===== src/rtl/fetch_pkg.sv =====
// Shared types and constants for the instruction fetch stage.
package fetch_pkg;

  localparam int unsigned XLEN = 32;

  localparam logic [XLEN-1:0] INST_NOP         = 32'h0000_0013;
  localparam logic [XLEN-1:0] RESET_PC_DEFAULT = 32'h0000_0000;

  typedef struct packed {
    logic [XLEN-1:0] pc;
    logic [XLEN-1:0] inst;
  } fetch_entry_t;

endpackage


===== src/rtl/instr_fetch_unit_if.sv =====
// Fetch-stage bus: instruction memory port, execute redirect and decoder handshake.
interface instr_fetch_unit_if;
  import fetch_pkg::*;

  logic [XLEN-1:0] imem_addr;
  logic [XLEN-1:0] imem_inst;
  logic            redirect_valid;
  logic [XLEN-1:0] redirect_pc;
  logic            if_valid;
  logic            if_ready;
  logic [XLEN-1:0] if_inst;
  logic [XLEN-1:0] if_pc;

  // Fetch unit side
  modport master (
    output imem_addr, if_valid, if_inst, if_pc,
    input  imem_inst, redirect_valid, redirect_pc, if_ready
  );

  // Memory / execute / decoder side
  modport slave (
    input  imem_addr, if_valid, if_inst, if_pc,
    output imem_inst, redirect_valid, redirect_pc, if_ready
  );

endinterface


===== src/rtl/fetch_fifo.sv =====
// Prefetch FIFO with flush; head reads as all-zero when empty.
module fetch_fifo
  import fetch_pkg::*;
#(
  parameter int unsigned Depth   = 4,
  parameter type         entry_t = fetch_entry_t,
  localparam int unsigned PtrW   = $clog2(Depth),
  localparam int unsigned CntW   = PtrW + 1
) (
  input  logic            clk,
  input  logic            rst_n,
  input  logic            push_i,
  input  logic            pop_i,
  input  logic            flush_i,
  input  entry_t          wdata_i,
  output logic            full_o,
  output logic            empty_o,
  output logic [CntW-1:0] count_o,
  output entry_t          head_o
);

  entry_t            mem_q [Depth];
  logic [PtrW-1:0]   rd_ptr_q, rd_ptr_d;
  logic [PtrW-1:0]   wr_ptr_q, wr_ptr_d;
  logic [CntW-1:0]   count_q,  count_d;

  always_comb begin
    rd_ptr_d = rd_ptr_q;
    wr_ptr_d = wr_ptr_q;
    count_d  = count_q;
    if (flush_i) begin
      rd_ptr_d = '0;
      wr_ptr_d = '0;
      count_d  = '0;
    end else begin
      if (push_i) wr_ptr_d = wr_ptr_q + PtrW'(1);
      if (pop_i)  rd_ptr_d = rd_ptr_q + PtrW'(1);
      if (push_i && !pop_i)      count_d = count_q + CntW'(1);
      else if (!push_i && pop_i) count_d = count_q - CntW'(1);
    end
  end

  always_ff @(posedge clk or negedge rst_n) begin
    if (!rst_n) begin
      rd_ptr_q <= '0;
      wr_ptr_q <= '0;
      count_q  <= '0;
    end else begin
      rd_ptr_q <= rd_ptr_d;
      wr_ptr_q <= wr_ptr_d;
      count_q  <= count_d;
    end
  end

  // Storage needs no reset: the head is masked whenever count is zero.
  always_ff @(posedge clk) begin
    if (push_i && !flush_i) mem_q[wr_ptr_q] <= wdata_i;
  end

  assign full_o  = (count_q == CntW'(Depth));
  assign empty_o = (count_q == '0);
  assign count_o = count_q;
  assign head_o  = empty_o ? entry_t'('0) : mem_q[rd_ptr_q];

endmodule


===== src/rtl/instr_fetch_unit.sv =====
// Fetch stage: PC register, push/redirect arbitration and prefetch FIFO.
// Optional perf_fetched/perf_flushed counters are built when FETCH_PERF_CNT_EN is defined.
module instr_fetch_unit
  import fetch_pkg::*;
#(
  parameter logic [XLEN-1:0] RESET_PC   = RESET_PC_DEFAULT,
  parameter int unsigned     FIFO_DEPTH = 4
) (
  input  logic                clk,
  input  logic                rst_n,
`ifdef FETCH_PERF_CNT_EN
  output logic [31:0]         perf_fetched,
  output logic [31:0]         perf_flushed,
`endif
  instr_fetch_unit_if.master  bus
);

  localparam int unsigned CntW = $clog2(FIFO_DEPTH) + 1;

  logic [XLEN-1:0] pc_q, pc_d;
  logic            push, pop, full, empty;
  logic [CntW-1:0] count;
  fetch_entry_t    head, wdata;

  assign pop   = bus.if_valid & bus.if_ready;
  // A full FIFO can still accept when its head leaves in the same cycle.
  assign push  = !bus.redirect_valid & (!full | pop);
  assign wdata = '{pc: pc_q, inst: bus.imem_inst};

  always_comb begin
    pc_d = pc_q;
    if (bus.redirect_valid) pc_d = {bus.redirect_pc[XLEN-1:2], 2'b00};
    else if (push)          pc_d = pc_q + XLEN'(4);
  end

  always_ff @(posedge clk or negedge rst_n) begin
    if (!rst_n) pc_q <= RESET_PC;
    else        pc_q <= pc_d;
  end

  fetch_fifo #(
    .Depth   (FIFO_DEPTH),
    .entry_t (fetch_entry_t)
  ) u_fifo (
    .clk     (clk),
    .rst_n   (rst_n),
    .push_i  (push),
    .pop_i   (pop),
    .flush_i (bus.redirect_valid),
    .wdata_i (wdata),
    .full_o  (full),
    .empty_o (empty),
    .count_o (count),
    .head_o  (head)
  );

  assign bus.imem_addr = pc_q;
  assign bus.if_valid  = !empty;
  assign bus.if_inst   = head.inst;
  assign bus.if_pc     = head.pc;

`ifdef FETCH_PERF_CNT_EN
  logic [31:0]     fetched_q, fetched_d;
  logic [31:0]     flushed_q, flushed_d;
  logic [32:0]     flushed_sum;
  logic [CntW-1:0] dropped;

  // Entries lost on a redirect exclude the one the decoder takes that cycle.
  assign dropped     = count - CntW'(pop);
  assign flushed_sum = {1'b0, flushed_q} + 33'(dropped);

  always_comb begin
    fetched_d = fetched_q;
    flushed_d = flushed_q;
    if (push && fetched_q != 32'hFFFF_FFFF) fetched_d = fetched_q + 32'd1;
    if (bus.redirect_valid) flushed_d = flushed_sum[32] ? 32'hFFFF_FFFF : flushed_sum[31:0];
  end

  always_ff @(posedge clk or negedge rst_n) begin
    if (!rst_n) begin
      fetched_q <= '0;
      flushed_q <= '0;
    end else begin
      fetched_q <= fetched_d;
      flushed_q <= flushed_d;
    end
  end

  assign perf_fetched = fetched_q;
  assign perf_flushed = flushed_q;
`endif

endmodule


===== src/flat_wrapper.sv =====
// flat-port wrapper written by rule: the top's interface ports become plain ports
module instr_fetch_unit_flat import fetch_pkg::*;
#(
  parameter logic [XLEN-1:0] RESET_PC   = RESET_PC_DEFAULT,
  parameter int unsigned     FIFO_DEPTH = 4
)
  (clk, rst_n, bus_imem_addr, bus_if_valid, bus_if_inst, bus_if_pc, bus_imem_inst, bus_redirect_valid, bus_redirect_pc, bus_if_ready);
  instr_fetch_unit_if bus_i ();
  input  logic clk;
  input  logic rst_n;
  output wire logic [$bits(bus_i.imem_addr)-1:0] bus_imem_addr;
  output wire logic [$bits(bus_i.if_valid)-1:0] bus_if_valid;
  output wire logic [$bits(bus_i.if_inst)-1:0] bus_if_inst;
  output wire logic [$bits(bus_i.if_pc)-1:0] bus_if_pc;
  input wire logic [$bits(bus_i.imem_inst)-1:0] bus_imem_inst;
  input wire logic [$bits(bus_i.redirect_valid)-1:0] bus_redirect_valid;
  input wire logic [$bits(bus_i.redirect_pc)-1:0] bus_redirect_pc;
  input wire logic [$bits(bus_i.if_ready)-1:0] bus_if_ready;
  assign bus_imem_addr = bus_i.imem_addr;
  assign bus_if_valid = bus_i.if_valid;
  assign bus_if_inst = bus_i.if_inst;
  assign bus_if_pc = bus_i.if_pc;
  assign bus_i.imem_inst = bus_imem_inst;
  assign bus_i.redirect_valid = bus_redirect_valid;
  assign bus_i.redirect_pc = bus_redirect_pc;
  assign bus_i.if_ready = bus_if_ready;
  instr_fetch_unit #(.RESET_PC(RESET_PC), .FIFO_DEPTH(FIFO_DEPTH)) u_core (.clk(clk), .rst_n(rst_n), .bus(bus_i));
endmodule

===== config.mk =====
export PLATFORM = asap7
export DESIGN_NAME = instr_fetch_unit_flat
export DESIGN_NICKNAME = d
export VERILOG_FILES = /design/src/rtl/fetch_pkg.sv /design/src/rtl/instr_fetch_unit_if.sv /design/src/rtl/fetch_fifo.sv /design/src/rtl/instr_fetch_unit.sv /design/src/flat_wrapper.sv
export SDC_FILE = /design/constraint.sdc
export NUM_CORES = 1
export LEC_CHECK = 0
export CAP_MARGIN = 15
export CORE_MARGIN = 0.75
export CORE_UTILIZATION = 50
export CORNER = TC
export CTS_CLUSTER_SIZE = 40
export DETAILED_ROUTE_END_ITERATION = 16
export DONT_BUFFER_PORTS = 1
export GPL_ROUTABILITY_DRIVEN = 0
export PLACE_DENSITY = 0.65
export SETUP_SLACK_MARGIN = 30.0
export SYNTH_ARGS = -nofsm -noshare
export SYNTH_HDL_FRONTEND = slang
export SYNTH_SLANG_ARGS = --single-unit

===== constraint.sdc =====
# times in ps, capacitances in fF
create_clock -name clk -period 580 [get_ports clk]
set_input_delay 58 -clock clk [delete_from_list [all_inputs] [get_ports clk]]
set_output_delay 58 -clock clk [all_outputs]
set_load 3 [all_outputs]

== Yosys cells after proc, flatten, opt, wreduce, memory -nomap -nowiden ==
Memories as Yosys holds them, arrays and structs flattened.
Cells that the tools add are included.

* Bits in registers: 39
* Bits in writable memories: 256
* Bits of input ports: 68
* Output and inout bits: 97
* Word-level logic and storage cells: 38
* Memories kept: 1

{| class="wikitable"
|+ Memory list
! name !! depth !! bits a word !! rd ports !! clocked after memory_dff !! write ports !! line !! source
|-
| u_core.u_fifo.mem_q || 4 || 64 || 1 || 0 || 1 || fetch_fifo.sv:22 || <nowiki>entry_t mem_q [Depth];</nowiki>
|}

* Add/sub/neg operators: 5
* Equality and inequality tests: 1
* Mux-type cells: 12
* Bitwise operators: 3
* Reduce and logical (&&, ||, !) cells: 12

{| class="wikitable"
|+ Operators by type and width
! kind !! count
|-
| $mux W32 || 2
|-
| $mux W64 || 1
|-
| $add A32 B3 Y32 const B || 1
|-
| $mux W3 || 3
|-
| $mux W2 || 4
|-
| $logic_not A1 Y1 || 5
|-
| $add A2 B1 Y2 const B || 2
|-
| $reduce_bool A2 Y1 || 2
|-
| $add A3 B1 Y3 const B || 1
|-
| $eq A3 B3 Y1 const B || 1
|-
| $logic_and A1 B1 Y1 || 3
|-
| $logic_not A3 Y1 || 1
|-
| $reduce_bool A3 Y1 || 1
|-
| $sub A3 B1 Y3 const B || 1
|-
| $and A1 B1 Y1 || 2
|-
| $mux W1 || 2
|-
| $or A1 B1 Y1 || 1
|}

== Logic depth before layout (Yosys ltp) ==
Gate-level depths: netlist (run 1).

* Depth in word-level cells: 10
* Depth in mapped cells: 8
* Mapped depth without buffers: 4

== Modules after synthesis ==
A second synthesis (run 1) with hierarchy kept.

* Cells, all modules: 1582
* Area total of the unflattened synthesis: 208.013 µm²

{| class="wikitable"
|+ Modules (own cells, without submodules)
! module !! times used !! cells each !! area an instance (µm²) !! sequential area each (µm²)
|-
| fetch_fifo || 1 || 1370 || 179.567 || 77.303
|-
| instr_fetch_unit || 1 || 212 || 28.446 || 11.372
|}

== Least setup slack after synthesis (run 1) ==
No wires, ideal clock.

* Path kind: register -> register
* Start: register u_core.pc_q[6] (netlist: u_core.bus.imem_addr[6])
* End: register u_core.pc_q[20] (netlist: u_core.bus.imem_addr[20])
* Setup time: 22.2 ps
* Arrival: 273.5 ps
* Data required time: 557.8 ps
* Slack: 284.3 ps
* Stages on the path, launching flop included: 8
* Buffers on the path: 3
* Clock period less this slack: 295.7 ps
* Cells stage by stage: DFFASRHQNx1 -> BUFx6f -> OR5x1 -> OR4x1 -> BUFx6f -> BUFx12f -> OAI21x1 -> AND4x1

* Longest elaborated chain between the ends: 3

{| class="wikitable"
|+ RTL lines
! what !! line !! source
|-
| start: declaration || instr_fetch_unit.sv:20 || <nowiki>logic [XLEN-1:0] pc_q, pc_d;</nowiki>
|-
| start signal: assignment || instr_fetch_unit.sv:38 || <nowiki>else pc_q <= pc_d;</nowiki>
|-
| $add A32 B3 Y32 || instr_fetch_unit.sv:33 || <nowiki>else if (push) pc_d = pc_q + XLEN'(4);</nowiki>
|-
| $mux W32 || instr_fetch_unit.sv:33 ||
|-
| $mux W32 || instr_fetch_unit.sv:32 || <nowiki>if (bus.redirect_valid) pc_d = {bus.redirect_pc[XLEN-1:2], 2'b00};</nowiki>
|}

Every way passes these cells. The select of a mux whose other input is x is not followed.
A chain may end at the register's enable or synchronous reset.

== Worst setup path in the final report (run 1) ==
* Start: register u_core.u_fifo.rd_ptr_q[0]
* End: output port bus_if_inst[14]

* Longest elaborated chain between the ends: 2

{| class="wikitable"
|+ RTL lines
! what !! line !! source
|-
| start: declaration || fetch_fifo.sv:23 || <nowiki>logic [PtrW-1:0] rd_ptr_q, rd_ptr_d;</nowiki>
|-
| start signal: assignment || fetch_fifo.sv:49 || <nowiki>rd_ptr_q <= rd_ptr_d;</nowiki>
|-
| $mem_v2 Z4 W64 || - ||
|-
| $mux W64 || fetch_fifo.sv:63 || <nowiki>assign head_o = empty_o ? entry_t'('0) : mem_q[rd_ptr_q];</nowiki>
|-
| end: declaration || flat_wrapper.sv:13 || <nowiki>output wire logic [$bits(bus_i.if_inst)-1:0] bus_if_inst;</nowiki>
|}

Every way passes these cells.

==> impl_results.md, run 1 <==
- Cts hold-fix bufs: 170
- First-pass GRT wire length: 7420 um
- Pwr Density: 8620 nW/um2
- Setup bufs post-CTS: 0
- Startpoint type of the worst setup path: register
- P_int: 1390 uW
- Setup violators final: 0
- CTS Buffer Depth: 3
- Syn. warnings: 1
- GRT Total Usage: 11.9%
- RSZ-0062 raised after global routing: no
- Initial cell density of the core: 50.2%
- Sw frac: 29.9%
- Hold crit path type: in2async
- Setup Skew: 7.19 ps
- Core area: 422 um2
- Synth top area share: 34.1%
- Synth area leaders: DFFHQNx1, OA21x2, OA211x2, AND3x1, DFFASRHQNx1
- Max FO, Critical Path: 83
- Critical path class: reg2out
- Mapped Avg Cell Area: 0.125 um2
- Worst-Skew Late Latency: 100 ps
- Placed Area: 207 um2
- Fmax: 1930 MHz
- First drt pass iteration count: 4
- Site Rows: 76
- M2 Routed Length: 1900 um
- Crit path time final: 519 ps
- M3 Wirelength: 2330 um
- Buffers on Ports: 0
- DRT iter0 DRCs: 369
- Root Driver: BUFx4
- Yosys top cell by area: DFFHQNx1
- Comb pwr share: 27.7%
- Area Growth Syn to Fin: 8.60%
- Sequential share of power: 47.1%
- Endpoint class of the critical path: primary output
- WP data arrival: 461 ps
- CTS tree: done
- Remaining global-route overflow: 0
- Fin. max-slew vios: 0
- Hold Vio Cnt, Final: 0
- Synth cell types: 39
- Die area: 488 um2
- HPWL after DPL: 2700 um
- Number of routed nets with antenna violations: 0
- VDD IR max: 2.57 mV
- H-tree Lvls: 2
- Via-to-Cell Ratio: 7.78
- Vias in the first global route: 13800
- IO Pins: 165
- Wire length on M4: 470 um
- Routed vias: 15400
- Leak: 0.186 uW
- Post-Layout Inst Area: 230 um2
- Largest net degree at the start of global routing: 150
- CTS Buf Count: 37
- Status: finished, final reports clean
- Relative slew margins: 14.2%
- CTS resizes: 0
- Post-Syn Instances: 1699
- Share of flip-flops with an asynchronous set or reset: 13.0%
- Clk sink count: 285
- TNS Setup: 0 ps
- Final period util: 89.4%
- MaxCap Viol Count: 0
- Sequential fraction of the synthesis area: 40.8%
- Clock group share of total power: 25.2%
- NetSw: 593 uW
- Final WS setup: 61.3 ps
- DP Worst Slack: 183 ps
- Critical Path RT: 522 ps
- Final WL: 4820 um
- Die Y: 22.1 um
- Layout Nets: 1873
- Slew of the pin with the lowest slew margin: 275 ps
- # diodes: 0
- Die width: 22.1 um
- Ys flop type: DFFHQNx1
- Routed length per placed instance: 2.43 um
- Netlist Area Pre-Place: 212 um2
- Layout cell share with drive strength beyond 1: 34.1%
- Synthesized flop and latch total: 285
- Drt drc: 0
- CTS clk-pin slew, worst paths: 16 ps
[sequential cells by signal, summed over array words and instances (netlist names)]
register,flops
u_core.u_fifo.rd_ptr_q,2
u_core.u_fifo.count_o,3
u_core.bus.imem_addr,30
u_core.u_fifo.mem_q,248
u_core.u_fifo.wr_ptr_q,2
[power by group through the flow]
stage               clock, uW  sequential, uW  combinational [uW]
finish                    499             935                 549
global route              525             944                 579
CTS                       504             935                 547
detailed placement          0             953                 517
global placement            0             951                 513
floorplan                   0             929                 503
[final cells by class]
type / instances / area, um2
flip-flops and latches: 285 / 86.3
well taps: 152 / 4.43
repair buffers: 201 / 15.8
multi-input cells: 1010 / 102
clock inverters: 4 / 0.569
tie cells: 41 / 1.79
clock buffers: 61 / 8.78
inverters: 229 / 10.1
fillers: 2273 / 192
[cell usage in the layout, fill, tap and decap left out, types with 4 or more instances in the layout]
cell type,synthesis,layout
AND2x2,28,28
AND3x1,163,163
AO21x1,145,145
AO31x2,12,12
AOI21x1,88,88
BUFx10,0,4
BUFx2,166,193
BUFx3,2,13
BUFx4,0,5
BUFx4f,1,5
BUFx6f,3,6
BUFx8,0,35
DFFASRHQNx1,37,37
DFFHQNx1,248,248
INVx1,229,226
NAND2x1,137,137
NOR2x1,9,9
NOR3x1,4,4
OA211x2,135,135
OA21x2,161,161
OAI21x1,13,13
OR2x2,7,7
OR3x1,54,54
OR4x1,19,19
OR5x1,7,7
TIEHIx1,1,37
TIELOx1,1,4
XNOR2x2,7,7
[Yosys cell counts (19+ instances only)]
| cell | n |
|---|---|
| AO21x1 | 145 |
| OR3x1 | 54 |
| INVx1 | 229 |
| OA211x2 | 135 |
| OR4x1 | 19 |
| BUFx2 | 166 |
| NAND2x1 | 137 |
| AND3x1 | 163 |
| AOI21x1 | 88 |
| DFFHQNx1 | 248 |
| AND2x2 | 28 |
| DFFASRHQNx1 | 37 |
| OA21x2 | 161 |
[logic make-up after synthesis]
family                    count (synthesis)  share of synthesized area [%]
AOI/OAI and AO/OA                       570                           29.4
xor gates and xnor gates                  8                          0.606
buffers and inverters                   402                           10.9
DFF                                     285                           40.8
other                                     2                         0.0413
and+or+nand+nor                         432                           18.3
[per-layer routing]
layer	GRT usage, %	share of wire [%]
M7	0	0
M6	0	0
M5	2.43	2.6
M4	3.06	9.7
M3	23.8	48
M2	28.8	39
[worst max-delay path, cell delays in order, from the launching register on]
cell and delay [ps]:
DFFASRHQNx1 69, BUFx10 38, BUFx24 59, NAND2x1 41, OA211x2 33, OA21x2 30
[final timing paths]
| path | start | to | slack, ps | depth (start not counted) |
|---|---|---|---|---|
| max | u_core.u_fifo.rd_ptr_q[0]$_DFFE_PN0P_ | bus_if_inst[14] | 61 | 5 |
| min | rst_n | u_core.bus.imem_addr[22]$_DFFE_PN0P_ | 3 | 2 |
| max reg2reg | u_core.u_fifo.count_o[0]$_DFFE_PN0P_ | u_core.u_fifo.mem_q[0][7]$_DFFE_PP_ | 156 | 6 |
| min reg2reg | u_core.u_fifo.mem_q[2][55]$_DFFE_PP_ | u_core.u_fifo.mem_q[2][55]$_DFFE_PP_ | 54 | 1 |
| max in group asynchronous | rst_n | u_core.bus.imem_addr[5]$_DFFE_PN0P_ | 531 | 2 |
| min in group clk | bus_redirect_pc[31] | u_core.bus.imem_addr[31]$_DFFE_PN0P_ | 6 | 5 |
[through the flow]
stage	power, uW	util [%]	std cells	hold slack, ps
floorplan	1430	-	1738	36.8
global placement	1460	49.1	1737	37.6
detailed placement	1470	49.1	1737	37.6
CTS	1990	54.2	1972	0.387
global route	2050	54.5	1983	0.786
finish	1980	54.5	1983	2.75
Note: power is estimated with default switching activity, not from simulation.
==> inputs of run 2 (changes only) <==
==> constraint.sdc (replaced) <==
# times in ps, capacitances in fF
create_clock -name clk -period 500 [get_ports clk]
set_input_delay 100 -clock clk [delete_from_list [all_inputs] [get_ports clk]]
set_output_delay 100 -clock clk [all_outputs]
set_load 3 [all_outputs]
==> run 2 against run 1 <==
Compared with the run above: clock-buffer cell count unchanged; clock power grew 9.8%; clock skew shrank 0.91 ps; register-to-register slack lost 57 ps; non-clock buffer count is 174 lower; critical path type unchanged.
==> impl_results.md, run 2 (synthesis gave the netlist of run 1 again) <==
- Status: finished, final reports clean
- Final WL: 4800 um (-0.46%)
- # diodes: 0 (unchanged)
- VDD IR max: 3.49 mV (+36%)
- Core area: 422 um2 (unchanged)
- Commonest non-fill, non-tap cell in the layout: DFFHQNx1
- RSZ-0062 raised after global routing: no
- First drt pass iteration count: 4 (unchanged)
- Leak: 0.171 uW (-7.9%)
- Remaining global-route overflow: 0 (unchanged)
- Crit-path cells: BUFx6f > BUFx6f > NAND2x1 > OA211x2 > OA21x2
- Top cell by count, worst path: BUFx6f
- CTS Buf Count: 37 (unchanged)
- CP Depth: 5 (unchanged)
- Root Driver: BUFx4
- Multi-input gate area: 102 um2 (+0.11%)
- DRT iter0 DRCs: 329 (-11%)
- TNS Setup: 0 ps (unchanged)
- Overall power: 2240 uW (+13%)
- Via-to-Cell Ratio: 8.18 (+5.2%)
- Vias in the first global route: 13000 (-6.1%)
- Fin util: 51.3% (-3.2 points)
- Buffers on Ports: 0 (unchanged)
- Routed vias: 14800 (-4.2%)
- M2 Routed Length: 1910 um (+0.47%)
- Die area: 488 um2 (unchanged)
- CTS tree: done
- Layout cell share with drive strength beyond 1: 27.2% (-6.9 points)
- Number of routed nets with antenna violations: 0 (unchanged)
- Pwr Density: 10300 nW/um2 (+20%)
- GRT Total Usage: 11.7% (-0.15 points)
- H-tree Lvls: 2 (unchanged)
- Die width: 22.1 um (unchanged)
- Critical-path top delay cell: DFFASRHQNx1
- Largest net degree at the start of global routing: 188 (+25%)
- Max FO, Critical Path: 77 (-7.2%)
- Routed length per placed instance: 2.66 um (+9.3%)
- CP startpoint: u_core.u_fifo.rd_ptr_q[0]$_DFFE_PN0P_
- Clk sink count: 285 (unchanged)
- FF-to-FF Start: u_core.u_fifo.count_o[0]$_DFFE_PN0P_
- Critical Path RT: 400 ps (-122 ps)
- MaxCap Viol Count: 0 (unchanged)
- Hold crit path type: in2reg
- Die Y: 22.1 um (unchanged)
- Register area: 86.3 um2 (unchanged)
- Delay-heaviest family, CP: compound AO/OA/AOI/OAI gates
- Most flop-heavy register: u_core.u_fifo.mem_q
- Most frequent cells in the layout: DFFHQNx1, INVx1, AND3x1, OA21x2, AO21x1
- Fmax: 2180 MHz
- M3 Wirelength: 2240 um (-3.7%)
- HPWL after DPL: 2720 um (+0.62%)
- Relative slew margins: 0.205% (-14 points)
- Site Rows: 76 (unchanged)
- Initial cell density of the core: 50.2% (unchanged)
- Wire length on M4: 521 um (+11%)
- CTS clk-pin slew, worst paths: 15 ps (about the same)
- Register-to-Register Path Depth: 5 (-1)
- Buf+Inv Stages, Crit Path: 2 (unchanged)
- Drt drc: 0 (unchanged)
- Setup Skew: 6.28 ps (-0.912 ps)
- Critical path class: reg2out
- Area Growth Syn to Fin: 2.21%
- Setup violators final: 0 (unchanged)
- Setup slack, reg-to-reg: 99 ps (-57 ps)
- Final period util: 91.8%
- Layout Nets: 1699 (-9.3%)
- WP data arrival: 359 ps (-102 ps)
- CP Capture Point: bus_if_inst[26]
- Hold Vio Cnt, Final: 0 (unchanged)
- First-pass GRT wire length: 7260 um (-2.2%)
- CP max stage delay: 60 ps (-9 ps)
- Slew of the pin with the lowest slew margin: 319 ps (+44.7 ps)
- Endpoint class of the critical path: primary output
- IO Pins: 165 (unchanged)
- Startpoint type of the worst setup path: register
- Layout fillers: 2260 (-0.57%)
- CTS Buffer Depth: 3 (unchanged)
- R2R Path End: u_core.u_fifo.mem_q[3][8]$_DFFE_PP_
- Crit path time final: 459 ps
- Max FFs per register: 248 (unchanged)
- Worst-Skew Late Latency: 97 ps (-4 ps)
- Fin. max-slew vios: 0 (unchanged)
==> run 2: how the worst min path moves through the flow <==
stage               depth (start not counted)                                    to                                 start
finish                                      2  u_core.bus.imem_addr[29]$_DFFE_PN0P_                   bus_redirect_pc[29]
CTS                                         1  u_core.bus.imem_addr[17]$_DFFE_PN0P_                   bus_redirect_pc[17]
floorplan                                   1  u_core.u_fifo.mem_q[0][37]$_DFFE_PP_  u_core.u_fifo.mem_q[0][37]$_DFFE_PP_
global route                                2  u_core.bus.imem_addr[29]$_DFFE_PN0P_                   bus_redirect_pc[29]
global placement                            1  u_core.u_fifo.mem_q[2][35]$_DFFE_PP_  u_core.u_fifo.mem_q[2][35]$_DFFE_PP_
detailed placement                          1  u_core.u_fifo.mem_q[2][35]$_DFFE_PP_  u_core.u_fifo.mem_q[2][35]$_DFFE_PP_
==> run 2: layer usage <==
metal,track usage (%),up-vias,share of wire (%)
M1,-,5565,-
M5,2.11,0,2.7
M4,3.91,156,11
M7,0,-,0
M6,0,0,0
M3,22.8,933,47
M2,28.7,8128,40
==> run 2: where the power goes <==
group | internal, uW | switching [uW]
Clock | 304 | 244
Sequential | 967 | 117
Combinational | 300 | 308
Total | 1570 | 669
==> run 2: area by class of cell <==
class | instances | area share, %
inverter | 229 | 4.65
multi-input combinational | 1010 | 47.3
timing repair buffer | 27 | 1.39
tie | 41 | 0.828
tap | 152 | 2.05
clock buffer | 61 | 3.87
sequential | 285 | 39.9
clock inverter | 1 | 0.0337
==> run 2: through the flow <==
step,setup WS [ps],cell area (um2),hold WS (ps),cells
6_report,41.1,216,7.83,1806
4_1_cts,39.4,216,1.80,1803
3_3_place_gp,85.2,207,53.3,1739
2_1_floorplan,165,214,52.2,1738
5_1_grt,33.9,216,0.485,1806
3_5_place_dp,83.6,207,53.9,1739
==> run 2: timing repair <==
action                     CTS  global route
setup buffers                0             1
resized for setup            1             3
gates cloned                 0             0
hold endpoints to repair    39             2
hold buffers                 2             2
setup endpoints to repair   32            45
==> inputs of run 3 (changes only) <==
--- a/config.mk
+++ b/config.mk
@@ -13,7 +13,7 @@
 export DETAILED_ROUTE_END_ITERATION = 16
 export DONT_BUFFER_PORTS = 1
 export GPL_ROUTABILITY_DRIVEN = 0
-export PLACE_DENSITY = 0.65
+export PLACE_DENSITY = 0.68
 export SETUP_SLACK_MARGIN = 30.0
 export SYNTH_ARGS = -nofsm -noshare
 export SYNTH_HDL_FRONTEND = slang
==> run 3 against run 2 <==
Compared with the run above: flip-flop and latch count did not move; wire length is 0.71% lower; critical endpoint is now bus_if_inst[12]; clock-buffer cell count unchanged; the run now ends with slew limit unresolved.
==> impl_results.md, run 3 (synthesis gave the netlist of run 1 again) <==
- Setup violators final: 0 (unchanged)
- CP max stage delay: 61 ps (+2 ps)
- Routed length per placed instance: 2.63 um (-1.1%)
- Commonest non-fill, non-tap cell in the layout: DFFHQNx1
- Hold path depth: 2 (unchanged)
- FF-to-FF Start: u_core.bus.imem_addr[4]$_DFFE_PN0P_
- Critical-path top delay cell: DFFASRHQNx1
- H-tree Lvls: 2 (unchanged)
- Startpoint type of the worst setup path: register
- Buffers on Ports: 0 (unchanged)
- Setup slack, reg-to-reg: 117 ps (+18 ps)
- Top cell by count, worst path: BUFx6f
- Endpoint class of the critical path: primary output
- Layout Cells excl Fill: 1814 (+0.44%)
- Max FFs per register: 248 (unchanged)
- R2R Path End: u_core.bus.imem_addr[21]$_DFFE_PN0P_
- Area Growth Syn to Fin: 2.69%
- HPWL after DPL: 2740 um (+0.93%)
- Layout fillers: 2191 (-3.1%)
- Sw frac: 30.0% (+0.13 points)
- Layout cell share with drive strength beyond 1: 27.4% (+0.23 points)
- Max FO, Critical Path: 76 (-1.3%)
- Slew of the pin with the lowest slew margin: 380 ps (+60.3 ps)
- Leak: 0.173 uW (+1.1%)
- Via-to-Cell Ratio: 8.23 (+0.50%)
- Worst-Skew Late Latency: 99 ps (+2 ps)
- Final WL: 4770 um (-0.71%)
- Initial cell density of the core: 50.2% (unchanged)
- CTS Buf Count: 37 (unchanged)
- WP data arrival: 364 ps (+5 ps)
- Wire length on M4: 498 um (-4.4%)
- GRT Total Usage: 11.7% (-0.037 points)
- Hold crit path type: in2reg
- Sequential share of power: 48.1% (-0.3 points)
- Comb pwr share: 27.0% (about the same)
- Die width: 22.1 um (unchanged)
- IO Pins: 165 (unchanged)
- CTS clk-pin slew, worst paths: 15 ps (about the same)
- CTS Buffer Depth: 3 (unchanged)
- MaxCap Viol Count: 0 (unchanged)
- Drt drc: 0 (unchanged)
- Remaining global-route overflow: 0 (unchanged)
- Placed insts: 1740 (+0.058%)
- Hold Vio Cnt, Final: 0 (unchanged)
- Most frequent cells in the layout: DFFHQNx1, INVx1, AND3x1, OA21x2, AO21x1
- Fmax: 2160 MHz (-1.1%)
- Vias in the first global route: 13300 (+2.5%)
- Layout Nets: 1704 (+0.29%)
- Worst min-delay path startpoint: bus_redirect_pc[13]
- Core area: 422 um2 (unchanged)
- Critical path class: reg2out
- Clock group share of total power: 24.9% (+0.5 points)
- Pwr Density: 10400 nW/um2 (+0.24%)
- First-pass GRT wire length: 7270 um (+0.15%)
- Violated checks: slew limit
- Site Rows: 76 (unchanged)
- P_int: 1580 uW (+0.53%)
- NetSw: 677 uW (+1.1%)
- # diodes: 0 (unchanged)
- Post-Layout Inst Area: 218 um2 (+0.47%)
- M2 Routed Length: 1860 um (-2.5%)
- M3 Wirelength: 2260 um (+0.58%)
- Register-to-Register Path Depth: 4 (-1)
- Min-Delay Endpoint: u_core.bus.imem_addr[13]$_DFFE_PN0P_
- RSZ-0062 raised after global routing: no
- DRT iter0 DRCs: 346 (+5.2%)
- Crit-path cells: BUFx6f > BUFx6f > NAND2x1 > OA211x2 > OA21x2
- Status: finished, violations left
- Critical Path RT: 400 ps (about the same)
- TNS Setup: 0 ps (unchanged)
- Setup Skew: 6.79 ps (+0.515 ps)
- Routed vias: 14900 (+0.94%)
- Final period util: 92.8% (+0.99 points)
- Largest net degree at the start of global routing: 137 (-27%)
- VDD IR max: 3.53 mV (+1.3%)
- Die Y: 22.1 um (unchanged)
- CTS tree: done
- Fin. max-slew vios: 59 (+59)
- Most flop-heavy register: u_core.u_fifo.mem_q
- Die area: 488 um2 (unchanged)
- Number of routed nets with antenna violations: 0 (unchanged)
- Relative slew margins: -18.6% (-19 points)
- First drt pass iteration count: 4 (unchanged)
- Highest metal used: M5
- Crit path time final: 464 ps (+4.96 ps)
- Root Driver: BUFx4
- Placed Area: 208 um2 (+0.13%)
- Clk sink count: 285 (unchanged)
[run 3: through the flow]
step,hold WS [ps],setup slack (ps),power (uW),util [%]
2_1_floorplan,52.2,165,1660,-
3_3_place_gp,53.4,126,1700,49.2
3_5_place_dp,53.9,125,1710,49.2
4_1_cts,1.77,35.7,2260,51.4
5_1_grt,0.493,29.5,2330,51.5
6_report,9.25,36.1,2260,51.5
[run 3: final cells by class]
class                   instances  area (um2)  area share (%)
clock buffers                  61        8.54            3.93
clock inverters                 4       0.306           0.141
inverters                     229        10.1            4.65
multi-input cells            1010         102            47.0
flip-flops and latches        285        86.3            39.7
well taps                     152        4.43            2.04
tie cells                      41        1.79           0.825
repair buffers                 31        3.56            1.64
repair inverters                1      0.0875          0.0402
[run 3: critical path, delay by kind of cell, from the launching register on]
family / cells / cell delay [ps]
AOI/OAI and AO/OA: 2 / 62
buffers and inverters: 2 / 54
DFF: 1 / 61
and+or+nand+nor: 1 / 40
[run 3: worst max path at each step]
| stage | endpoint | from | slack, ps | cells after the start |
|---|---|---|---|---|
| after floorplan | u_core.u_fifo.mem_q[0][45]$_DFFE_PP_ | bus_if_ready | 165 | 8 |
| after detailed placement | u_core.bus.imem_addr[21]$_DFFE_PN0P_ | u_core.bus.imem_addr[4]$_DFFE_PN0P_ | 125 | 4 |
| final | bus_if_inst[12] | u_core.u_fifo.rd_ptr_q[0]$_DFFE_PN0P_ | 36 | 5 |
| after CTS | bus_if_pc[17] | u_core.u_fifo.rd_ptr_q[1]$_DFFE_PN0P_ | 36 | 3 |
| after global placement | u_core.bus.imem_addr[21]$_DFFE_PN0P_ | u_core.bus.imem_addr[4]$_DFFE_PN0P_ | 126 | 4 |
| after global routing | bus_if_inst[9] | u_core.u_fifo.rd_ptr_q[0]$_DFFE_PN0P_ | 30 | 5 |
[run 3: metal layers]
layer | vias up | global-route usage (%)
M1 | 5578 | -
M2 | 8286 | 27.9
M3 | 909 | 23.1
M4 | 148 | 3.43
M5 | 0 | 2.79
M6 | 0 | 0
M7 | - | 0
[run 3: power groups by stage]
stage | Combinational [uW] | Clock [uW] | Sequential [uW]
floorplan | 584 | 0 | 1080
global placement | 596 | 0 | 1100
detailed placement | 602 | 0 | 1110
CTS | 608 | 567 | 1080
global route | 643 | 592 | 1100
finish | 609 | 562 | 1080
[run 3: repair_timing]
| item | 4_1_cts | 5_1_grt |
|---|---|---|
| setup buffers | 0 | 2 |
| gates resized for setup | 1 | 8 |
| cloned | 0 | 1 |
| hold buffers | 4 | 2 |
| endpoints found under the hold margin | 42 | 2 |
| pin swaps | 0 | 12 |
| setup endpoints to repair | 59 | 59 |
